<file path="config.mk">
export PLATFORM = asap7
export DESIGN_NAME = video_timing_gen
export DESIGN_NICKNAME = d
export VERILOG_FILES = /design/src/rtl/video_timing_gen.sv
export SDC_FILE = /design/constraint.sdc
export NUM_CORES = 1
export LEC_CHECK = 0
export BUFFER_PORTS_ARGS = -buffer_cell BUFx4_ASAP7_75t_R
export CAP_MARGIN = 20
export CORE_MARGIN = 1
export CORE_UTILIZATION = 32
export CORNER = BC
export CTS_CLUSTER_SIZE = 28
export DETAILED_ROUTE_END_ITERATION = 8
export MAX_ROUTING_LAYER = M5
export PLACE_DENSITY = 0.49
export SYNTH_ARGS = -nofsm -noshare
export SYNTH_HDL_FRONTEND = slang
export SYNTH_SLANG_ARGS = --single-unit
export TNS_END_PERCENT = 10
</file>
<file path="constraint.sdc">
# times in ps, capacitances in fF
create_clock -name clk_i -period 2060 [get_ports clk_i]
set_clock_uncertainty 5 [all_clocks]
set_input_delay 412 -clock clk_i [delete_from_list [all_inputs] [get_ports clk_i]]
set_output_delay 412 -clock clk_i [all_outputs]
set_load 2 [all_outputs]
</file>
<file path="src/rtl/video_timing_gen.sv">
// Runtime-configurable video timing generator: pixel coordinates, data enable,
// polarity-programmable syncs and line/frame strobes, all from one register stage.
module video_timing_gen #(
    parameter int HW        = 12,
    parameter int VW        = 11,
    parameter int H_DISPLAY = 800,
    parameter int H_FRONT   = 53,
    parameter int H_SYNC    = 120,
    parameter int H_BACK    = 61,
    parameter int V_DISPLAY = 600,
    parameter int V_FRONT   = 35,
    parameter int V_SYNC    = 6,
    parameter int V_BACK    = 21,
    parameter bit HSYNC_POL = 1'b0,
    parameter bit VSYNC_POL = 1'b0
) (
    input  logic          clk_i,
    input  logic          rstn_i,
    input  logic          en_i,
    input  logic          cfg_valid_i,
    output logic          cfg_ready_o,
    input  logic [HW-1:0] cfg_h_disp_i,
    input  logic [HW-1:0] cfg_h_fp_i,
    input  logic [HW-1:0] cfg_h_sync_i,
    input  logic [HW-1:0] cfg_h_bp_i,
    input  logic [VW-1:0] cfg_v_disp_i,
    input  logic [VW-1:0] cfg_v_fp_i,
    input  logic [VW-1:0] cfg_v_sync_i,
    input  logic [VW-1:0] cfg_v_bp_i,
    input  logic          cfg_hpol_i,
    input  logic          cfg_vpol_i,
    output logic          cfg_err_o,
    output logic [HW-1:0] hpos_o,
    output logic [VW-1:0] vpos_o,
    output logic          de_o,
    output logic          hsync_o,
    output logic          vsync_o,
    output logic          sol_o,
    output logic          sof_o,
    output logic          pix_stb_o
);
    localparam int HX = HW + 2;
    localparam int VX = VW + 2;
    localparam logic [HX-1:0] H_LIM = HX'(1) << HW;
    localparam logic [VX-1:0] V_LIM = VX'(1) << VW;

    logic [HW-1:0] a_hd, a_hf, a_hs, a_hb, p_hd, p_hf, p_hs, p_hb;
    logic [VW-1:0] a_vd, a_vf, a_vs, a_vb, p_vd, p_vf, p_vs, p_vb;
    logic          a_hpol, a_vpol, p_hpol, p_vpol;
    logic          p_full, started;

    logic [HX-1:0] in_htot, a_htot, t_hs_start, t_hs_end;
    logic [VX-1:0] in_vtot, a_vtot, t_vs_start, t_vs_end;
    logic          cfg_ok, xfer, h_last, v_last, frame_wrap, apply;
    logic [HW-1:0] nh, t_hd, t_hf, t_hs;
    logic [VW-1:0] nv, t_vd, t_vf, t_vs;
    logic          t_hpol, t_vpol, n_de, n_hact, n_vact;

    assign cfg_ready_o = ~p_full;
    assign xfer        = cfg_valid_i && !p_full;

    always_comb begin
        in_htot = HX'(cfg_h_disp_i) + HX'(cfg_h_fp_i) + HX'(cfg_h_sync_i) + HX'(cfg_h_bp_i);
        in_vtot = VX'(cfg_v_disp_i) + VX'(cfg_v_fp_i) + VX'(cfg_v_sync_i) + VX'(cfg_v_bp_i);
        cfg_ok  = (cfg_h_disp_i != '0) && (cfg_h_sync_i != '0) &&
                  (cfg_v_disp_i != '0) && (cfg_v_sync_i != '0) &&
                  (in_htot <= H_LIM) && (in_vtot <= V_LIM);
    end

    // Wrap detection uses the running timing; the outputs of the wrapped-to
    // pixel use the pending timing when it is applied on this edge.
    always_comb begin
        a_htot = HX'(a_hd) + HX'(a_hf) + HX'(a_hs) + HX'(a_hb);
        a_vtot = VX'(a_vd) + VX'(a_vf) + VX'(a_vs) + VX'(a_vb);
        h_last = (HX'(hpos_o) == a_htot - HX'(1));
        v_last = (VX'(vpos_o) == a_vtot - VX'(1));
        nh = '0;
        nv = '0;
        frame_wrap = 1'b1;
        if (started) begin
            nh = h_last ? '0 : hpos_o + HW'(1);
            nv = h_last ? (v_last ? '0 : vpos_o + VW'(1)) : vpos_o;
            frame_wrap = h_last && v_last;
        end
        apply = en_i && frame_wrap && p_full;

        t_hd   = apply ? p_hd   : a_hd;
        t_hf   = apply ? p_hf   : a_hf;
        t_hs   = apply ? p_hs   : a_hs;
        t_vd   = apply ? p_vd   : a_vd;
        t_vf   = apply ? p_vf   : a_vf;
        t_vs   = apply ? p_vs   : a_vs;
        t_hpol = apply ? p_hpol : a_hpol;
        t_vpol = apply ? p_vpol : a_vpol;

        t_hs_start = HX'(t_hd) + HX'(t_hf);
        t_hs_end   = t_hs_start + HX'(t_hs);
        t_vs_start = VX'(t_vd) + VX'(t_vf);
        t_vs_end   = t_vs_start + VX'(t_vs);
        n_de   = (nh < t_hd) && (nv < t_vd);
        n_hact = (HX'(nh) >= t_hs_start) && (HX'(nh) < t_hs_end);
        n_vact = (VX'(nv) >= t_vs_start) && (VX'(nv) < t_vs_end);
    end

    always_ff @(posedge clk_i or negedge rstn_i) begin
        if (!rstn_i) begin
            a_hd <= HW'(H_DISPLAY); a_hf <= HW'(H_FRONT); a_hs <= HW'(H_SYNC); a_hb <= HW'(H_BACK);
            a_vd <= VW'(V_DISPLAY); a_vf <= VW'(V_FRONT); a_vs <= VW'(V_SYNC); a_vb <= VW'(V_BACK);
            a_hpol <= HSYNC_POL;
            a_vpol <= VSYNC_POL;
            p_hd <= '0; p_hf <= '0; p_hs <= '0; p_hb <= '0;
            p_vd <= '0; p_vf <= '0; p_vs <= '0; p_vb <= '0;
            p_hpol <= 1'b0;
            p_vpol <= 1'b0;
            p_full    <= 1'b0;
            started   <= 1'b0;
            cfg_err_o <= 1'b0;
            hpos_o    <= '0;
            vpos_o    <= '0;
            de_o      <= 1'b0;
            hsync_o   <= ~HSYNC_POL;
            vsync_o   <= ~VSYNC_POL;
            sol_o     <= 1'b0;
            sof_o     <= 1'b0;
            pix_stb_o <= 1'b0;
        end else begin
            cfg_err_o <= xfer && !cfg_ok;
            if (xfer && cfg_ok) begin
                p_hd <= cfg_h_disp_i; p_hf <= cfg_h_fp_i; p_hs <= cfg_h_sync_i; p_hb <= cfg_h_bp_i;
                p_vd <= cfg_v_disp_i; p_vf <= cfg_v_fp_i; p_vs <= cfg_v_sync_i; p_vb <= cfg_v_bp_i;
                p_hpol <= cfg_hpol_i;
                p_vpol <= cfg_vpol_i;
                p_full <= 1'b1;
            end
            if (en_i) begin
                started   <= 1'b1;
                hpos_o    <= nh;
                vpos_o    <= nv;
                de_o      <= n_de;
                hsync_o   <= n_hact ? t_hpol : ~t_hpol;
                vsync_o   <= n_vact ? t_vpol : ~t_vpol;
                sol_o     <= (nh == '0);
                sof_o     <= frame_wrap;
                pix_stb_o <= 1'b1;
                if (apply) begin
                    a_hd <= p_hd; a_hf <= p_hf; a_hs <= p_hs; a_hb <= p_hb;
                    a_vd <= p_vd; a_vf <= p_vf; a_vs <= p_vs; a_vb <= p_vb;
                    a_hpol <= p_hpol;
                    a_vpol <= p_vpol;
                    p_full <= 1'b0;
                end
            end else begin
                sol_o     <= 1'b0;
                sof_o     <= 1'b0;
                pix_stb_o <= 1'b0;
            end
        end
    end
endmodule

</file>
* Yosys cells after proc, flatten, opt, wreduce, memory -nomap -nowiden
Index checks and enable logic that the tools add are counted.
** Word-level totals
- Register bits :: 220
- Output and inout port bits :: 31
- Logic and storage cells :: 108
** Operators by class
- Add/sub/neg operators :: 20
- Order comparisons :: 8
- Eq/ne operators :: 2
- Multiplexer cells :: 22
- Bitwise logic cells :: 3
- Reduce and logical (&&, ||, !) cells :: 22
** Operator list (number)
- 11-bit 2-to-1 mux :: 6
- 12-bit 2-to-1 mux :: 5
- 13-bit by 12-bit adder with 14-bit output :: 3
- 12-bit by 11-bit adder with 13-bit output :: 3
- 12-bit by 12-bit adder with 13-bit output :: 3
- 11-bit by 11-bit adder with 12-bit output :: 3
- 14-bit by 12-bit adder with 14-bit output :: 2
- 13-bit by 11-bit adder with 13-bit output :: 2
- 12-bit nonzero test :: 2
- 11-bit nonzero test :: 2
- 12-bit by 14-bit equality test with 1-bit output :: 1
- 14-bit by 13-bit <= comparator with 1-bit output (second input constant) :: 1
- 1-bit logical AND :: 14
- 12-bit by 14-bit less-than comparator with 1-bit output :: 1
- 14-bit by 1-bit subtractor with 14-bit output (second input constant) :: 1
- 11-bit by 13-bit equality test with 1-bit output :: 1
- 12-bit by 13-bit greater-or-equal comparator with 1-bit output :: 1
- 13-bit by 12-bit <= comparator with 1-bit output (second input constant) :: 1
- 11-bit by 13-bit less-than comparator with 1-bit output :: 1
- 13-bit by 1-bit subtractor with 13-bit output (second input constant) :: 1
- 12-bit by 1-bit adder with 12-bit output (second input constant) :: 1
- 11-bit by 12-bit greater-or-equal comparator with 1-bit output :: 1
- 12-bit logical NOT :: 1
- 12-bit less-than comparator :: 1
- other kinds (6) :: 19

* Depth between registers and ports, before layout
Gate-level depths: netlist of run 1.
- Depth in word-level cells :: 15
- Depth in mapped cells :: 46
- Gate-level depth less buffers :: 38

* Least setup slack after synthesis of run 1
OpenSTA, ideal clock, no wires.
- Kind :: in2reg
- Start :: in en_i
- End :: reg hsync_o
- Data arrival time :: 1141.7 ps
- Required time :: 2049.1 ps
- Setup slack :: 907.4 ps
- Cell stages on the path :: 34
- Path buffers :: 9
- Cells stage by stage :: NAND2x1 OR5x1 BUFx3 BUFx4f OA21x2 BUFx2 BUFx2 BUFx2 BUFx2 BUFx2 BUFx2 BUFx2 AOI21x1 FAx1 INVx1 FAx1 INVx1 FAx1 INVx1 OA33x2 MAJx2 MAJx2 MAJx2 AO22x1 AO21x1 NAND2x1 OA21x2 MAJx2 FAx1 INVx1 OA211x2 OA211x2 AO211x2 OA211x2
** Between the ends
- Cells in the longest elaborated chain, start to end :: 8
- Elaborated cells between the ends (all ways) :: 13
- Those cells by class :: 2 x add/sub; 2 x order compare; 5 x mux; 1 x bitwise; 3 x reduce/logical
** Ends and longest elaborated chain
- start: declaration :: line 19 : input logic en_i,
- 1-bit logical AND (*) (2 in series) :: line 85 : apply = en_i && frame_wrap && p_full;
- 12-bit 2-to-1 mux (*)
- named net t_hf[1] :: line 55 : logic [HW-1:0] nh, t_hd, t_hf, t_hs;
- 12-bit by 12-bit adder with 13-bit output (*) :: line 96 : t_hs_start = HX'(t_hd) + HX'(t_hf);
- 13-bit by 12-bit adder with 14-bit output :: line 97 : t_hs_end = t_hs_start + HX'(t_hs);
- 12-bit by 14-bit less-than comparator with 1-bit output :: line 101 : n_hact = (HX'(nh) >= t_hs_start) && (HX'(nh) < t_hs_end);
- 1-bit logical AND (*) :: line 101
- 1-bit 2-to-1 mux (*) :: line 140 : hsync_o <= n_hact ? t_hpol : ~t_hpol;
- end signal: assignment :: line 121 : hsync_o <= ~HSYNC_POL;
- end signal: assignment :: line 140
- end: declaration :: line 36 : output logic hsync_o,
The timed path passes the listed nets; every way through them passes the cells marked *.
A chain may end at the register's enable or synchronous reset.

* Final worst setup path of run 1
- Start :: in en_i
- End :: reg vsync_o
** Between the ends
- Cells in the longest elaborated chain, start to end :: 8
- Elaborated cells between the ends (all ways) :: 13
- Those cells by class :: 2 x add/sub; 2 x order compare; 5 x mux; 1 x bitwise; 3 x reduce/logical
** Ends and longest elaborated chain
- 1-bit logical AND (2 in series) :: line 85
- 11-bit 2-to-1 mux
- 11-bit by 11-bit adder with 12-bit output :: line 98 : t_vs_start = VX'(t_vd) + VX'(t_vf);
- 12-bit by 11-bit adder with 13-bit output :: line 99 : t_vs_end = t_vs_start + VX'(t_vs);
- 11-bit by 13-bit less-than comparator with 1-bit output :: line 102 : n_vact = (VX'(nv) >= t_vs_start) && (VX'(nv) < t_vs_end);
- 1-bit logical AND :: line 102
- 1-bit 2-to-1 mux :: line 141 : vsync_o <= n_vact ? t_vpol : ~t_vpol;
- end signal: assignment :: line 122 : vsync_o <= ~VSYNC_POL;
- end signal: assignment :: line 141
- end: declaration :: line 37 : output logic vsync_o,
Parallel ways exist; a longest one is shown, timed or not.

==> impl_results.md, run 1 <==
* Sw frac at between 30 and 40%
* Max Cap Viol at 0
* Yosys warns at 1
* First-pass GRT wire length at 9840 microns
* Total negative slack at 0 ps
* Crit path from: en_i
* First-pass DRT Iterations at 5
* Most common cell after layout, fill and taps aside: INVx1
* R2R cell count at 36
* Transition time of the tightest slew-check pin at 236 ps
* Synth cell types at between 50 and 60
* CTS tree: done
* Final net count at roughly 2,500
* VDD IR max at ~0.0007 V
* Sw power at ~210 uW
* 1st-iter DRT viols at 450
* CP max FO at 82
* RSZ-0062 raised after global routing: false
* Routed wl M3 at about 3000 microns
* Buf/Inv on CP at 7
* Comb power frac at between 30% and 40%
* Clock Tree Root: BUFx8
* Register share of total power at around two fifths
* CP startpoint kind: primary input
* Crit path largest cell delay at around 74 ps
* Critical path's top delay family: buffers and inverters
* Most frequent cells in the layout: 271 x INVx1, 220 x DFFASRHQNx1, 220 x TIEHIx1
* Pleak at 186 nW
* # resized after CTS at 0
* Post-CTS setup buffer count at 0
* Worst r2r src: a_hf[1]
* Clock Tree Buf Depth at 3
* Die ar. at approximately 950 sq um
* DRT Wirelength at roughly 6600 microns
* Chip width at 30.8 microns
* Routed Antenna Nets at 0
* Via count at ~18,000
* Residual DRC at 0
* Seq/Total Area, Yosys at 31.4%
* Final core utilization at 36.0%
* Hold_ws at approximately 35 ps
* Hold Crit Start: started
* CTS Sinks at 220
* Critical path capture point: vsync_o
* Cell repeated most along the worst path: MAJx2
* Clock latency on the worst-skew pair at 66 ps
* Worst Hold Class: reg -> reg
* Slew Limit Fails at 0
* Internal at 401 uW
* H-tree levels at 1
* Post-DP HPWL at approximately 5300 microns
* Die Ht at ~30 microns
* Core Area at about 820 sq um
* Cts bufs inserted at 15
* Clk slew on worst S/H paths at 13 ps
* Reg2Reg Setup Slack at 886 ps
* Ys async rst share at between 90% and 100%
* Post-Syn Area per Cell at about 0.14 sq um
* Fmax at 0.842 GHz
* Fraction of layout cells with a size suffix above 1 at approximately 33%
* Hold Buf Count CTS at 0
* GRT Total Usage at a little over a tenth
* P&R area growth vs syn at 11.6%
* Mapped Area at between 200 and 300 sq um
* Fillers at roughly 4,100
* Crit end category: register
* Relative slew margins at about a quarter
* # port buffers at between 100 and 150
* Vias per Instance at 7.29
* Min Tclk post-route at ~1200 ps
* Synth Flop Type: DFFASRHQNx1
* Vias in the first global route at 16,532
* Design Area, Final at 297 sq um
* R2R Path End: vsync_o
* Pwr per Cell Area at around 2100 mW/mm^2
* Cells after Synth at ~2,000
* Setup-failing EPs final at 0
* Slowest cell on the critical path: INVx1
* Final GP Congestion at around 0.64
* WP depth at 26
* Hold Fails Final Rpt at 0
* Overflow after GRT at 0
* WS Path Type: in -> reg
* M2 Wirelength at 3150 microns
* Detail Route M4 WL at 387 microns
* Multi-input gate area at ~160 sq um
* Largest net degree at the start of global routing at slightly below 100
* Period Utilization, post-route at slightly below 60%
* Synth top area share at around a third
* Total Power at roughly 600 uW
* Leading area contributor after synthesis: DFFASRHQNx1
* Initial Utilization at roughly a third
* Area contributors post-synth: DFFASRHQNx1 31%, XNOR2x2 8.9%, FAx1 8.0%
* Clk network pwr share at between 20 and 25%
* Diodes inserted at 0
* Post-DP Area at around 290 sq um
* IO Count at roughly 130
* Sequential cell area at roughly 83 sq um
* Avg WL per Cell at between 2 and 3 microns
* CP Data Arrival Time at between 1000 and 1500 ps
* Outcome: completed
* CP Data Required Time at about 2100 ps
* Cell Rows at roughly 110
* Yosys reg bits at 220
-- how the worst min path moves through the flow --
stage          slack (ps)       to  cells after the start
4_1_cts                35  started                      1
3_5_place_dp           35  started                      1
3_3_place_gp           34  started                      1
6_report               35  started                      1
2_1_floorplan          33   a_hpol                      1
5_1_grt                36  started                      1
-- area by class of cell --
type	instances	area share, %
timing repair buffer	137	4.73
sequential	220	28.1
clock inverter	5	0.157
clock buffer	20	1.75
multi-input combinational	1394	55.4
tie	220	3.24
tap	266	2.61
inverter	274	4.06
-- cells in the mapped netlist, types with 41 or more instances --
master         n
MAJx2         94
NAND2x1      111
AO21x1       207
BUFx2         68
OA211x2       68
XNOR2x2      148
DFFASRHQNx1  220
OA21x2        60
INVx1        271
XOR2x2        43
AND3x1        41
FAx1         104
AND2x2       100
AOI21x1       49
NOR2x1       143
-- sequential cells by signal (all words and copies together), names as in the netlist, 12 cells and up --
register  cells
a_hb         12
a_hd         12
a_hf         12
a_hs         12
hpos_o       12
p_hb         12
p_hd         12
p_hf         12
p_hs         12
-- per-layer routing --
layer	part of all wire, %	global-route usage (%)
M4	5.8	1.09
M3	45	15.1
M6	0	-
M7	0	-
M2	47	22.8
M5	1.7	1.16
-- power by group through the flow --
| stage | Clock, mW | Sequential, mW | Combinational, mW |
|---|---|---|---|
| finish | 0.135 | 0.248 | 0.226 |
| global route | 0.142 | 0.251 | 0.237 |
| CTS | 0.137 | 0.248 | 0.227 |
| detailed placement | 0 | 0.252 | 0.226 |
| global placement | 0 | 0.252 | 0.225 |
| floorplan | 0 | 0.240 | 0.193 |
-- kinds of logic after synthesis --
kind of cell	share of synthesized area (%)
simple gates	17.9
buf+inv	6.89
fa+ha+maj	12.6
compound gates	19.4
other cells	0.0164
flops	31.4
xor+xnor	11.8
-- worst reg2reg max path, delay by kind of cell (launching register included) --
family	cells	stage delay [ps]
DFF	1	60
AOI/OAI and AO/OA	6	183
adders and majority gates	12	354
buffers and inverters	6	229
xor gates and xnor gates	2	62
and+or+nand+nor	10	274
-- stage by stage --
step | cells | worst slack, ps
after global placement | 2511 | 874
after CTS | 2536 | 925
after floorplan | 2186 | 907
final | 2536 | 872
after detailed placement | 2511 | 861
after global routing | 2536 | 851
Power figures use the tool's default switching activity.
==> inputs of run 2 (changes only) <==
--- a/config.mk
+++ b/config.mk
@@ -13,7 +13,7 @@
 export CTS_CLUSTER_SIZE = 28
 export DETAILED_ROUTE_END_ITERATION = 8
 export MAX_ROUTING_LAYER = M5
-export PLACE_DENSITY = 0.49
+export PLACE_DENSITY = 0.5
 export SYNTH_ARGS = -nofsm -noshare
 export SYNTH_HDL_FRONTEND = slang
 export SYNTH_SLANG_ARGS = --single-unit
==> constraint.sdc (replaced) <==
# times in ps, capacitances in fF
create_clock -name clk_i -period 1090 [get_ports clk_i]
set_clock_uncertainty 5 [all_clocks]
set_input_delay 218 -clock clk_i [delete_from_list [all_inputs] [get_ports clk_i]]
set_output_delay 218 -clock clk_i [all_outputs]
set_load 2 [all_outputs]
==> impl_results.md, run 2 (synthesis gave the netlist of run 1 again) <==
* Fillers at 4,101 (-0.58%)
* R2R cell count at 36 (unchanged)
* GRT Total Usage at 10.6% (-0.065 points)
* VDD IR max at 0.00138 V (+100%)
* Most common cell after layout, fill and taps aside: INVx1
* Hold Fails Final Rpt at 0 (unchanged)
* Vias in the first global route at 16,767 (+1.4%)
* Hold Buf Count CTS at 0 (unchanged)
* Overflow after GRT at 0 (unchanged)
* Pwr per Cell Area at 3840 mW/mm^2 (+87%)
* Final GP Congestion at 0.629 (-1.6%)
* P&R area growth vs syn at 12.0%
* Die ar. at 951 sq um (unchanged)
* Fraction of layout cells with a size suffix above 1 at 33.2% (+0.24 points)
* CP Data Arrival Time at 1102 ps (-138 ps)
* Setup-failing EPs final at 0 (unchanged)
* Pleak at 186 nW (+0.46%)
* Relative slew margins at 27.0% (+0.69 points)
* Slowest cell on the critical path: FAx1
* Slew Limit Fails at 0 (unchanged)
* Avg WL per Cell at 2.58 microns (-1.3%)
* Min Tclk post-route at approximately 1000 ps
* Cts bufs inserted at 14 (-1)
* Outcome: completed
* IO Count at 129 (unchanged)
* # port buffers at 128 (unchanged)
* Clk slew on worst S/H paths at 14 ps (about the same)
* Period Utilization, post-route at between 90% and 100%
* Worst Hold Class: reg -> reg
* Clock Tree Root: BUFx8
* Die Ht at 30.8 microns (unchanged)
* Crit end category: register
* Most frequent cells in the layout: 271 x INVx1, 220 x DFFASRHQNx1, 220 x TIEHIx1
* Final net count at 2,473 (+0.37%)
* CTS tree: done
* Max Cap Viol at 0 (unchanged)
* Total Power at 1.14 mW (+88%)
* DRT Wirelength at 6570 microns (-0.95%)
* Buf/Inv on CP at 6 (-1)
* H-tree levels at 1 (unchanged)
* First-pass GRT wire length at 9850 microns (about the same)
* Routed Antenna Nets at 0 (unchanged)
* RSZ-0062 raised after global routing: false
* Transition time of the tightest slew-check pin at 233 ps (-2.19 ps)
* Clock latency on the worst-skew pair at 67 ps (about the same)
* Total negative slack at 0 ps (unchanged)
* CP max FO at 22 (-73%)
* Clock Tree Buf Depth at 3 (unchanged)
* CP Data Required Time at 1143 ps (-969 ps)
* Multi-input gate area at 164 sq um (unchanged)
* WS Path Type: reg -> reg
* Cell repeated most along the worst path: FAx1
* Via count at 18,523 (+0.18%)
* CTS Sinks at 220 (unchanged)
* Cell Rows at 106 (unchanged)
* Fmax at between 0.9 and 1 GHz
* # resized after CTS at 0 (unchanged)
* Post-DP HPWL at 5230 microns (-0.53%)
* WP depth at 36 (+38%)
* Diodes inserted at 0 (unchanged)
* Worst hold stages at 1 (unchanged)
* Residual DRC at 0 (unchanged)
* CP startpoint kind: register
* Core Area at 824 sq um (unchanged)
* First-pass DRT Iterations at 4 (-1)
* 1st-iter DRT viols at 427 (-5.1%)
* Largest net degree at the start of global routing at 97 (-2.0%)
* Crit path largest cell delay at 77 ps (+3 ps)
* Initial Utilization at 32.3% (unchanged)
* Critical path's top delay family: adder cells
* Sequential cell area at 83.4 sq um (unchanged)
* Vias per Instance at 7.28 (-0.14%)
* Chip width at 30.8 microns (unchanged)
## run 2: metrics by stage
| step | util, % | hold WS (ps) | instances | cell area (sq um) | setup WS (ps) |
|---|---|---|---|---|---|
| 2_1_floorplan | - | 32.8 | 2186 | 276 | 1.66 |
| 3_3_place_gp | 35.5 | 35.9 | 2519 | 292 | 26.0 |
| 3_5_place_dp | 35.5 | 35.5 | 2519 | 292 | 19.5 |
| 4_1_cts | 36.1 | 36.5 | 2542 | 298 | 15.0 |
| 5_1_grt | 36.2 | 38.2 | 2544 | 298 | 7.40 |
| 6_report | 36.2 | 36.0 | 2544 | 298 | 41.4 |
## run 2: layout make-up
| class | instances | share of cell area [%] |
|---|---|---|
| Multi-Input combinational cell | 1394 | 55.2 |
| Sequential cell | 220 | 28.0 |
| Timing Repair Buffer | 147 | 5.07 |
| Inverter | 274 | 4.05 |
| Tie cell | 220 | 3.23 |
| Tap cell | 266 | 2.60 |
| Clock buffer | 18 | 1.65 |
| Clock inverter | 5 | 0.230 |
## run 2: final timing paths
| kind | from | endpoint | slack (ps) |
|---|---|---|---|
| setup reg to reg | a_vf[2] | hsync_o | 41 |
| min in group asynchronous | rstn_i | p_hb[2] | 163 |
| hold / removal | started | started | 36 |
| setup / recovery | a_vf[2] | hsync_o | 41 |
| max in group asynchronous | rstn_i | vsync_o | 708 |
| hold reg to reg | started | started | 36 |
## run 2: per-layer routing
metal  vias up  GRT usage [%]  wire [microns]
M1        6668              -               -
M2       10919           22.4            3080
M3         849           15.2            2980
M4          87           1.18             404
M5           0           1.07             104
M6           0              -               0
M7           -              -               0
## run 2: repair_timing
item / 4_1_cts / 5_1_grt
endpoints found under the setup margin: 0 / 2
hold endpoints to repair: 0 / 0
setup buffers: 0 / 2
## run 2: power breakdown
| group | leakage [nW] | total [mW] | switching, mW | internal (mW) |
|---|---|---|---|---|
| registers | 27.0 | 0.467 | 0.0827 | 0.385 |
| clock network | 5.24 | 0.249 | 0.119 | 0.129 |
| logic | 154 | 0.428 | 0.191 | 0.237 |
==> inputs of run 3 (changes only) <==
--- a/config.mk
+++ b/config.mk
@@ -14,6 +14,7 @@
 export DETAILED_ROUTE_END_ITERATION = 8
 export MAX_ROUTING_LAYER = M5
 export PLACE_DENSITY = 0.5
+export REMOVE_ABC_BUFFERS = 1
 export SYNTH_ARGS = -nofsm -noshare
 export SYNTH_HDL_FRONTEND = slang
 export SYNTH_SLANG_ARGS = --single-unit
==> impl_results.md, run 3 (synthesis gave the netlist of run 1 again) <==
* 1st-iter DRT viols at 506 (+19%)
* Clock latency on the worst-skew pair at 66 ps (about the same)
* CP max FO at 12 (-45%)
* Clock Tree Root: BUFx8
* Clock Tree Buf Depth at 3 (unchanged)
* Final core utilization at 36.1% (about the same)
* Slew Limit Fails at 0 (unchanged)
* Overflow after GRT at 0 (unchanged)
* Fraction of layout cells with a size suffix above 1 at 33.3% (about the same)
* DRT Wirelength at 6650 microns (+1.2%)
* CP startpoint kind: register
* VDD IR max at 0.00120 V (-13%)
* WS Path Type: reg -> reg
* Post-CTS setup buffer count at 0 (unchanged)
* Hold Buf Count CTS at 0 (unchanged)
* Slowest cell on the critical path: FAx1
* H-tree levels at 1 (unchanged)
* Crit end category: register
* Fillers at 3,996 (-2.6%)
* Final net count at 2,474 (+0.040%)
* CTS Sinks at 220 (unchanged)
* Cts bufs inserted at 15 (+1)
* Pleak at 186 nW (about the same)
* Pwr per Cell Area at 3850 mW/mm^2 (+0.19%)
* Relative slew margins at 26.8% (-0.22 points)
* Crit path largest cell delay at 82 ps (+5 ps)
* Die ar. at 951 sq um (unchanged)
* Most common cell after layout, fill and taps aside: INVx1
* Via count at 18,582 (+0.32%)
* # port buffers at 128 (unchanged)
* Hold Fails Final Rpt at 0 (unchanged)
* CP Data Required Time at 1142 ps (about the same)
* Cell Rows at 106 (unchanged)
* Detail Route M4 WL at 454 microns (+12%)
* Initial Utilization at 32.3% (unchanged)
* Transition time of the tightest slew-check pin at 234 ps (+0.700 ps)
* P&R area growth vs syn at 11.9% (about the same)
* Fmax at 0.978 GHz (+2.6%)
* Chip width at 30.8 microns (unchanged)
* Worst Hold Class: reg -> reg
* Residual DRC at 0 (unchanged)
* Final GP Congestion at 0.669 (+6.3%)
* Outcome: completed
* RSZ-0062 raised after global routing: false
* Diodes inserted at 0 (unchanged)
* Max Cap Viol at 0 (unchanged)
* Die Ht at 30.8 microns (unchanged)
* Most frequent cells in the layout: 271 x INVx1, 220 x DFFASRHQNx1, 220 x TIEHIx1
* M2 Wirelength at 2950 microns (-4.3%)
* Multi-input gate area at 164 sq um (unchanged)
* Cell repeated most along the worst path: FAx1
* Setup-failing EPs final at 0 (unchanged)
* # resized after CTS at 0 (unchanged)
* Vias per Instance at 7.30 (+0.28%)
* Routed wl M3 at 3100 microns (+4.0%)
* Sequential cell area at 83.4 sq um (unchanged)
* Routed Antenna Nets at 0 (unchanged)
* Vias in the first global route at 16,686 (-0.48%)
* Design Area, Final at 298 sq um (about the same)
* CTS tree: done
* CP Data Arrival Time at 1074 ps (-28 ps)
* Clk slew on worst S/H paths at 13 ps (about the same)
* Avg WL per Cell at 2.61 microns (+1.2%)
* First-pass GRT wire length at 9990 microns (+1.5%)
* Period Utilization, post-route at 93.8% (-2.4 points)
* Core Area at 824 sq um (unchanged)
* Post-DP Area at 292 sq um (about the same)
* Min Tclk post-route at 1022 ps (-26.3 ps)
* IO Count at 129 (unchanged)
* Largest net degree at the start of global routing at 78 (-20%)
* Post-DP HPWL at 5300 microns (+1.5%)
* GRT Total Usage at 10.8% (+0.17 points)
* First-pass DRT Iterations at 4 (unchanged)
run 3: power breakdown:
group	internal, mW	switching [mW]	total, mW
Clock	0.131	0.118	0.250
Combinational	0.237	0.192	0.429
Sequential	0.385	0.0816	0.467
Total	0.753	0.392	1.15
run 3: cell type report:
cell class	instances	share of cell area, %
clock buffers	19	1.69
clock inverters	5	0.157
inverters	274	4.05
multi-input cells	1394	55.2
flip-flops and latches	220	28.0
well taps	266	2.61
tie cells	220	3.23
repair buffers	147	5.03
run 3: final timing paths:
kind	start	end	slack [ps]	cells past startpoint
worst max-delay path	a_hd[1]	hsync_o	68	37
worst min-delay path	a_hpol	a_hpol	36	1
worst max register to register	a_hd[1]	hsync_o	68	37
worst min register to register	a_hpol	a_hpol	36	1
max in group asynchronous	rstn_i	a_vf[5]	733	2
min in group asynchronous	rstn_i	p_hb[0]	150	1
run 3: per-stage QoR:
| step | power, mW | setup slack (ps) | std cells | hold WS (ps) | TNS, ps |
|---|---|---|---|---|---|
| floorplan | 0.829 | -234 | 2108 | 32.8 | -10526 |
| global placement | 0.900 | 76.9 | 2521 | 34.9 | 0 |
| detailed placement | 0.902 | 69.1 | 2521 | 35.6 | 0 |
| CTS | 1.15 | 63.3 | 2545 | 35.8 | 0 |
| global route | 1.19 | 32.9 | 2545 | 36.6 | 0 |
| finish | 1.15 | 67.7 | 2545 | 36.2 | 0 |
run 3: routing by layer:
| metal | part of all wire (%) | track usage, % | vias to the layer above |
|---|---|---|---|
| M4 | 6.8 | 1.52 | 137 |
| M6 | 0 | - | 0 |
| M2 | 44 | 21.6 | 10921 |
| M1 | - | - | 6670 |
| M3 | 47 | 16.0 | 854 |
| M5 | 2.2 | 1.39 | 0 |
| M7 | 0 | - | - |
run 3: worst max-delay path, delay by kind of cell (launching register included):
| family | cells | cell delay (ps) |
|---|---|---|
| AOI/OAI and AO/OA | 11 | 255 |
| xor gates and xnor gates | 2 | 60 |
| adders and majority gates | 11 | 350 |
| DFF | 1 | 60 |
| and+or+nand+nor | 8 | 205 |
| buffers and inverters | 5 | 72 |
